--- config.mk ---
export PLATFORM = asap7
export DESIGN_NAME = controle_display
export DESIGN_NICKNAME = d
export VERILOG_FILES = /design/src/rtl/controle_display.sv
export SDC_FILE = /design/constraint.sdc
export NUM_CORES = 1
export LEC_CHECK = 0
export BUFFER_PORTS_ARGS = -buffer_cell BUFx2_ASAP7_75t_R
export CAP_MARGIN = 10
export CORE_AREA = 1.2 1.2 11.7 11.9
export CORNER = WC
export CTS_CLUSTER_SIZE = 25
export DETAILED_ROUTE_END_ITERATION = 16
export DIE_AREA = 0 0 12.9 13.1
export HOLD_SLACK_MARGIN = 3.0
export PLACE_DENSITY_LB_ADDON = 0.12
export SLEW_MARGIN = 20
export SYNTH_ARGS = -nofsm -noshare
export SYNTH_HDL_FRONTEND = slang
export SYNTH_SLANG_ARGS = --single-unit
--- constraint.sdc ---
# times in ps, capacitances in fF
create_clock -name clock -period 440 [get_ports clock]
set_clock_uncertainty 10 [all_clocks]
set_input_delay 0 -clock clock [delete_from_list [all_inputs] [get_ports clock]]
set_output_delay 0 -clock clock [all_outputs]
set_load 10 [all_outputs]
--- src/rtl/controle_display.sv ---
// Sequential binary-to-BCD converter (double dabble, one bit per clock) driving 7-segment decoders.
// Optional leading-zero blanking is enabled by defining SUPRIME_ZEROS_EN.
module controle_display #(
    parameter int unsigned LARGURA = 16,
    parameter int unsigned DIGITOS = 5
) (
    input  logic                   clock,
    input  logic                   reset,
    input  logic                   inicio,
    input  logic [LARGURA-1:0]     valor,
    output logic                   ocupado,
    output logic                   pronto,
    output logic                   estouro,
    output logic [4*DIGITOS-1:0]   bcd_saida
);

    localparam int unsigned BW = 4 * DIGITOS;
    localparam int unsigned CW = $clog2(LARGURA + 1);

`ifdef SUPRIME_ZEROS_EN
    localparam logic [BW-1:0] BCD_RESET = {BW{1'b1}} << 4;
`else
    localparam logic [BW-1:0] BCD_RESET = '0;
`endif

    typedef enum logic [1:0] {StOcioso, StConverte, StFim} estado_t;

    estado_t            estado_q;
    logic [LARGURA-1:0] desloc_q;
    logic [BW-1:0]      rasc_q;
    logic [BW-1:0]      rasc_aj;
    logic [BW-1:0]      bcd_final;
    logic [CW-1:0]      cont_q;
    logic               ovf_q;

    assign ocupado = (estado_q != StOcioso);

    // Add-3 per digit, independent nibbles, applied before every shift.
    always_comb begin
        rasc_aj = rasc_q;
        for (int k = 0; k < int'(DIGITOS); k++) begin
            if (rasc_q[4*k +: 4] >= 4'd5) begin
                rasc_aj[4*k +: 4] = rasc_q[4*k +: 4] + 4'd3;
            end
        end
    end

`ifdef SUPRIME_ZEROS_EN
    logic lider;

    // Blank every digit above the most significant nonzero one; digit 0 always shows.
    always_comb begin
        bcd_final = rasc_q;
        lider     = 1'b1;
        for (int k = int'(DIGITOS) - 1; k >= 1; k--) begin
            if (lider && (rasc_q[4*k +: 4] == 4'd0)) begin
                bcd_final[4*k +: 4] = 4'hF;
            end else begin
                lider = 1'b0;
            end
        end
    end
`else
    always_comb begin
        bcd_final = rasc_q;
    end
`endif

    always_ff @(posedge clock) begin
        if (reset) begin
            estado_q  <= StOcioso;
            pronto    <= 1'b0;
            estouro   <= 1'b0;
            bcd_saida <= BCD_RESET;
            desloc_q  <= '0;
            rasc_q    <= '0;
            cont_q    <= '0;
            ovf_q     <= 1'b0;
        end else begin
            pronto <= 1'b0;
            unique case (estado_q)
                StOcioso: begin
                    if (inicio) begin
                        desloc_q <= valor;
                        rasc_q   <= '0;
                        cont_q   <= CW'(LARGURA);
                        ovf_q    <= 1'b0;
                        estado_q <= StConverte;
                    end
                end
                StConverte: begin
                    {rasc_q, desloc_q} <= {rasc_aj[BW-2:0], desloc_q, 1'b0};
                    if (rasc_aj[BW-1]) begin
                        ovf_q <= 1'b1;
                    end
                    cont_q <= cont_q - CW'(1);
                    if (cont_q == CW'(1)) begin
                        estado_q <= StFim;
                    end
                end
                StFim: begin
                    bcd_saida <= ovf_q ? '1 : bcd_final;
                    estouro   <= ovf_q;
                    pronto    <= 1'b1;
                    estado_q  <= StOcioso;
                end
                default: estado_q <= StOcioso;
            endcase
        end
    end

endmodule

# == After elaboration in Yosys (flattened, before gate mapping) ==
# Cells that the tools add are included.
# totals
regBits,66
elab_cells,50
# op_classes
addsub,6
n_lt_le_gt_ge,5
reduce_logical,6
eq_ne,6
mux,19
# ops
operator,n
$mux W20,2
$pmux W20 S2,1
$pmux W16 S2,1
$add A4 B2 Y4 const B,5
$ge A4 B3 Y1 const B,5
$mux W4,5
$mux W16,1
$pmux W5 S2,1
$ne A2 B2 Y1 const B,3
$eq A5 B1 Y1 const B,1
$mux W5,1
$sub A5 B1 Y5 const B,1
$mux W2,2
$pmux W2 S2,1
$reduce_and A2 Y1,2
$reduce_bool A2 Y1,2
$mux W1,3
$reduce_and A3 Y1,1
$eq A2 B1 Y1 const B,1
$eq A2 B2 Y1 const B,1
$logic_not A2 Y1,1
$pmux W1 S2,1

# == Depth between registers and ports, before layout ==
# Gate-level depths: netlist (run 1).
# depth
word_depth,4
mapped_depth,6
mapped_depth_nobuf,4

# == Worst setup path before layout (run 1) ==
# No wires, ideal clock.
# synth_path
path_type,register to register
from,reg estado_q[0]
to,reg rasc_q[11] (netlist: bcd_final[11])
path_buffers,2
synth_period_minus_slack_ps,323.0
slack_ps,117.0
path_stages_with_launch,7
t_arrival_ps,284.6
path_cell_list,DFFHQNx1 > INVx2 > BUFx6f > BUFx3 > AND4x1 > OA21x2 > OA21x2
# synth_between
elab_chain_len,3
word_cells_on_any_way,6
# synth_lines
item,line,text
from (decl),28,estado_t estado_q;
from (signal assigned),71,estado_q <= StOcioso;
from (signal assigned),88,estado_q <= StConverte;
from (signal assigned),98,estado_q <= StFim;
$eq A2 B1 Y1 or $logic_not A2 Y1 (tied branches),81,unique case (estado_q)
$reduce_bool A2 Y1 (no line) or $ne A2 B2 Y1 (tied branches),n/a,
$reduce_and A2 Y1 (no line),n/a,
to (signal assigned),92,"{rasc_q, desloc_q} <= {rasc_aj[BW-2:0], desloc_q, 1'b0};"
to (decl),30,logic [BW-1:0] rasc_q;
# Several ways; a longest one is shown, not always the timed one.
# A chain may end at the register's enable or synchronous reset.

# == Final worst setup path (run 1) ==
# layout_path
from,reg estado_q[0]
to,reg desloc_q[0]
# layout_between
elab_chain_len,3
word_cells_on_any_way,6
# layout_lines
item,line,text
$eq A2 B1 Y1 or $logic_not A2 Y1 (tied branches),81,
$reduce_bool A2 Y1 (no line) or $ne A2 B2 Y1 (tied branches),n/a,
$reduce_and A2 Y1 (no line),n/a,
to (signal assigned),84,desloc_q <= valor;
to (signal assigned),92,
to (decl),29,logic [LARGURA-1:0] desloc_q;
# Several ways; a longest one is shown, not always the timed one.

==> run metrics, run 1 <==
pin count of the biggest net entering global routing=40; fin. max-slew vios=0; clock buffer depth=2; Root Driver=BUFx2; Area Overhead vs Synth=15.6%; vias in the first global route=about 3400; most used cell, CP=BUFx2; DPL Wire Length=roughly 590 um; Routed WL=a little over 900 um; GRT busiest layer=M2; final core occ=0.507; final antenna-violating net count=0; top post-synthesis cells by area=DFFHQNx1 (40%), AOI211x1 (11%), AND3x1 (5.6%); Vias=around 3400; Pleak=a little under 700 nW; layout net count=approximately 450; Worst-Skew Late Latency=about 94 ps; RSZ-0062 raised after global routing=no; M2 usage=0.158; row cnt=39; routability cong.=between 0.5 and 0.6; Unique masters post-synth=24; Antenna Cells=0; maximum VDD drop=between 1.5 and 2 mV; endpoint class of the critical path=flop; Num CTS Buffers=9; drt first pass iters=3; # IOs=42; IO Port Bufs=41; switching part of the total=0.270; PwrDens=about 4800 mW/mm^2; drt wl/cell=~1.8 um; Worst Hold Depth=5; crit path kind=flop to flop; Core ar.=approximately 110 sq um; sequential fraction of the synthesis area=0.400; Slowest cell on crit path=DFFHQNx1; Final Hold Fails=0; M3 Use GR=0.139; logic gate share of total power=0.166; top cell type's share of synthesized area=0.400; crit-path max FO=21; startpoint types=flop; first-pass GRT wire length=between 1.5 and 2 mm; internal cell power=0.000193 W; GRT Total Usage=0.0704; DR vias/cell=between 6 and 7; Tmin final=approximately 400 ps; DRC=0; setup violators final=0; crit share post-route=0.901; GRT overflow=0; M4 Usage GRT=0.0212; CTS clk-pin slew, worst paths=between 40 and 50 ps; H-tree levels=3; Initial Util=0.439; Slew headroom=0.326; Yosys reg bits=66; share of cells above drive strength 1=0.364; max cap viols=0; Syn Nets=381; TritonCTS clock tree=built; Worst Path Required=around 510 ps; Synth area leader=DFFHQNx1; sequential share of power=0.569; Max Fclk=around 2500 MHz; Iter 0 DRT Violations=69; clock sink total=66; Die W=roughly 13 um; Least-Margin Pin Slew=between 200 and 250 ps; Cells after Synth=roughly 360; Die Height=around 13 um; final setup TNS=0 ps; R2R depth=6; Largest stage delay, worst path=around 90 ps; die area=169 sq um; power share of the clock group=0.265; P_sw=0.0000715 W; Post-Syn Area=around 48 sq um; Yosys warning total=1; Post-CTS Setup Inserts=0; Hold Path Class=primary input to flop; Layout fillers=589; outcome=completed; mean post-synth cell area=0.133 sq um; crit-path cells=BUFx3 -> AND3x1 -> AO22x1 -> BUFx2 -> AND2x2 -> BUFx2; WP data arrival=466 ps
power groups by stage:
stage,clock (W),combinational [W],sequential [W]
2_1_floorplan,0,0.0000322,0.000156
3_3_place_gp,0,0.0000378,0.000157
3_5_place_dp,0,0.0000378,0.000157
4_1_cts,0.0000723,0.0000442,0.000151
5_1_grt,0.0000768,0.0000467,0.000151
6_report,0.0000702,0.0000440,0.000151
registers in the layout, indices dropped and copies added (netlist names):
name / count
ovf_q: 1
pronto: 1
bcd_final: 20
desloc_q: 16
estouro: 1
estado_q: 2
cont_q: 5
bcd_saida: 20
repair_timing:
item,in CTS,in global routing
hold buffers,50,0
gates resized for setup,0,0
endpoints found under the hold margin,31,0
cell usage in the layout, fill, tap and decap left out, types with 2 or more instances in the layout:
cell	count
OR3x1	5
OA211x2	16
AOI21x1	2
AND3x1	31
INVx1	53
AND4x1	13
BUFx3	3
AND2x2	5
AO21x1	22
OAI21x1	16
BUFx2	110
NAND2x1	16
AO32x1	10
XNOR2x2	6
OAI22x1	5
AOI211x1	30
DFFHQNx1	65
BUFx4f	2
OA21x2	13
AOI221x1	6
cells in the mapped netlist:
master and number:
XNOR2x2 6, AND5x1 1, AND4x1 13, OA21x2 13
AND3x1 31, BUFx3 6, BUFx2 36, AND2x2 5
AOI221x1 6, AO32x1 10, INVx1 53, AOI211x1 30
DFFHQNx1 66, OR3x1 5, INVx2 1, AOI21x1 2
OAI21x1 16, AO21x1 22, OA211x2 16, OAI22x1 5
NAND2x2 1, BUFx6f 1, NAND2x1 16, AO22x1 1
metal layers:
| layer | share of wire | wire length (um) |
|---|---|---|
| M6 | 0 | 0 |
| M7 | 0 | 0 |
| M4 | 0.049 | 44 |
| M2 | 0.44 | 395 |
| M5 | 0.035 | 32 |
| M3 | 0.48 | 433 |
kinds of logic after synthesis:
kind of cell / synth area share
xor+xnor: 0.0200
simple gates: 0.137
buf+inv: 0.118
compound gates: 0.326
flops: 0.400
stage by stage:
| stage | hold slack [ps] | worst slack [ps] | cells | instance area (sq um) | power, W |
|---|---|---|---|---|---|
| 3_5_place_dp | 54.6 | 70.0 | 449 | 51.0 | 0.000195 |
| 3_3_place_gp | 53.5 | 77.4 | 449 | 51.0 | 0.000194 |
| 4_1_cts | 12.6 | 39.5 | 512 | 55.7 | 0.000267 |
| 5_1_grt | 9.54 | 23.7 | 512 | 55.7 | 0.000275 |
| 2_1_floorplan | 25.5 | 117 | 362 | 48.2 | 0.000188 |
| 6_report | 16.2 | 43.4 | 512 | 55.7 | 0.000265 |
critical path, delay by kind of cell (launching register included):
| family | cells | cell delay (ps) |
|---|---|---|
| flops | 1 | 93 |
| simple gates | 2 | 109 |
| compound gates | 1 | 44 |
| buf+inv | 3 | 125 |
layout make-up:
cell class,count,area (sq um),area share
multi-input cells,199,23.3,0.418
flip-flops and latches,66,19.3,0.346
repair buffers,102,7.48,0.134
inverters,54,2.38,0.0427
well taps,78,2.27,0.0408
clock buffers,13,1.04,0.0186
worst paths after layout:
path                              startpoint            to  slack (ps)
worst max-delay path             estado_q[0]   desloc_q[0]          43
worst min-delay path                   reset         ovf_q          16
worst max register to register   estado_q[0]   desloc_q[0]          43
worst min register to register  desloc_q[15]  bcd_final[0]          71
Note: power is estimated with default switching activity, not from simulation.
==> inputs of run 2 (changes only) <==
--- a/config.mk
+++ b/config.mk
@@ -15,4 +15,5 @@
 export HOLD_SLACK_MARGIN = 3.0
 export PLACE_DENSITY_LB_ADDON = 0.12
+export REMOVE_ABC_BUFFERS = 1
 export SLEW_MARGIN = 20
 export SYNTH_ARGS = -nofsm -noshare
==> constraint.sdc (replaced) <==
# times in ps, capacitances in fF
create_clock -name clock -period 440 [get_ports clock]
set_clock_uncertainty 10 [all_clocks]
set_input_delay 132 -clock clock [delete_from_list [all_inputs] [get_ports clock]]
set_output_delay 132 -clock clock [all_outputs]
set_load 10 [all_outputs]
==> run metrics, run 2 (synthesis results as in run 1) <==
Tmin final=420 ps (was 397 ps); TritonCTS clock tree=built (unchanged); sequential share of power=0.580 (was 0.569); PwrDens=4960 mW/mm^2 (was 4760 mW/mm^2); R2R depth=6 (unchanged); final antenna-violating net count=0 (unchanged); vias in the first global route=2988 (was 3360); M2 usage=0.150 (was 0.158); routability cong.=0.534 (was 0.535); Vias=3126 (was 3378); crit path kind=flop to output pin (was flop to flop); row cnt=39 (unchanged); first-pass GRT wire length=1.44 mm (was 1.54 mm); WL M3=419 um (was 433 um); P_sw=0.0000709 W (was 0.0000715 W); clock sink total=66 (unchanged); final core occ=0.478 (was 0.507); clock buffer depth=2 (unchanged); Final Hold Fails=0 (unchanged); pin count of the biggest net entering global routing=26 (was 40); max cap viols=0 (unchanged); Core ar.=110 sq um (unchanged); Antenna Cells=0 (unchanged); WP data arrival=278 ps (was 466 ps); layout net count=405 (was 451); drt wl/cell=1.89 um (was 1.77 um); RSZ-0062 raised after global routing=no (unchanged); CTS Hold Buffers Added=0 (was 50); M4 Usage GRT=0.0224 (was 0.0212); logic gate share of total power=0.146 (was 0.166); outcome=completed (unchanged); GRT Total Usage=0.0666 (was 0.0704); Area Overhead vs Synth=8.84% (was 15.6%); WL M4=65 um (was 44 um); r2r endpoint=bcd_final[15] (was desloc_q[0]); M2 wire length=372 um (was 395 um); CTS resizes=0 (unchanged); most frequent cells in the layout=DFFHQNx1 (66), BUFx2 (64), INVx1 (53) (was BUFx2 (110), DFFHQNx1 (65), INVx1 (53)); drt first pass iters=4 (was 3); Root Driver=BUFx2 (unchanged); hold worst-path end=bcd_final[0] (was ovf_q); die area=169 sq um (unchanged); GRT busiest layer=M2 (unchanged); fin. max-slew vios=0 (unchanged); Worst Hold Depth=1 (was 5); final setup TNS=0 ps (unchanged); Max Fclk=2380 MHz (was 2520 MHz); startpoint types=flop (unchanged); power share of the clock group=0.274 (was 0.265); share of cells above drive strength 1=0.288 (was 0.364); DR vias/cell=6.69 (was 6.60); Routed WL=884 um (was 907 um); H-tree levels=3 (unchanged); IO Port Bufs=41 (unchanged); crit share post-route=0.953 (was 0.901); Hold Startpoint=desloc_q[15] (was reset); Die Height=13.1 um (unchanged); DPL Wire Length=608 um (was 591 um); commonest non-fill, non-tap cell in the layout=DFFHQNx1 (was BUFx2); GRT overflow=0 (unchanged); Initial Util=0.439 (unchanged); # IOs=42 (unchanged); Post-CTS Setup Inserts=2 (was 0); endpoint class of the critical path=output pin (was flop); reg2reg setup slack=32 ps (was 43 ps); Worst Path Required=298 ps (was 509 ps); CTS clk-pin slew, worst paths=50 ps (was 47 ps); setup violators final=0 (unchanged); Pleak=631 nW (was 676 nW); DRC=0 (unchanged); switching part of the total=0.273 (was 0.270); Num CTS Buffers=9 (unchanged); Worst-Skew Late Latency=95 ps (was 94 ps); maximum VDD drop=1.74 mV (was 1.56 mV); Slew headroom=0.553 (was 0.326); internal cell power=0.000188 W (was 0.000193 W); M3 Use GR=0.128 (was 0.139); r2r startpoint=estado_q[0] (unchanged); Die W=12.9 um (unchanged); crit-path max FO=2 (was 21); Total Power=0.000260 W (was 0.000265 W); Least-Margin Pin Slew=143 ps (was 216 ps); Iter 0 DRT Violations=114 (was 69); Hold Path Class=flop to flop (was primary input to flop)
==> run 2: cell types whose count changed in the layout (fill, tap and decap cells not counted) <==
cell	delta
DFFHQNx2	-1
DFFHQNx1	+1
BUFx2	-46
BUFx4f	+1
==> run 2: area by class of cell <==
type                       count  area, sq um
inverter                      54         2.38
timing repair buffer          56         4.21
clock buffer                  14         1.06
multi-input combinational    199         23.3
sequential                    66         19.2
tap                           78         2.27
fill                         581         57.3
==> run 2: power by group through the flow <==
stage	Sequential (W)	Clock, W	Combinational (W)
finish	0.000151	0.0000712	0.0000379
CTS	0.000151	0.0000720	0.0000382
global route	0.000151	0.0000762	0.0000401
floorplan	0.000157	0	0.0000266
detailed placement	0.000157	0	0.0000376
global placement	0.000157	0	0.0000375
==> run 2: stage by stage <==
step | instances | setup slack (ps) | hold WS, ps | area, sq um
detailed placement | 451 | 34.7 | 73.0 | 51.2
CTS | 467 | 14.8 | 68.8 | 52.4
global placement | 449 | 37.8 | 73.5 | 51.0
floorplan | 319 | -179 | 69.3 | 44.9
global route | 467 | 4.97 | 70.0 | 52.4
finish | 467 | 20.5 | 64.8 | 52.4
==> run 2: worst max-delay path by stage <==
stage / start / endpoint / slack, ps / cells past startpoint
5_1_grt: estado_q[1] / ocupado / 5 / 2
4_1_cts: estado_q[1] / ocupado / 15 / 2
2_1_floorplan: estado_q[0] / bcd_final[10] / -179 / 4
6_report: estado_q[1] / ocupado / 20 / 2
3_3_place_gp: estado_q[0] / desloc_q[0] / 38 / 5
3_5_place_dp: estado_q[0] / desloc_q[0] / 35 / 5
==> run 2: worst max-delay path, cell delays in order (launching register included) <==
cell	delay (ps)
DFFHQNx1	96
NAND2x1	25
BUFx2	61
==> run 2: per-layer routing <==
layer | share of wire | up-vias
M5 | 0.031 | 0
M7 | 0 | -
M3 | 0.47 | 112
M6 | 0 | 0
M1 | - | 1308
M4 | 0.074 | 26
M2 | 0.42 | 1680
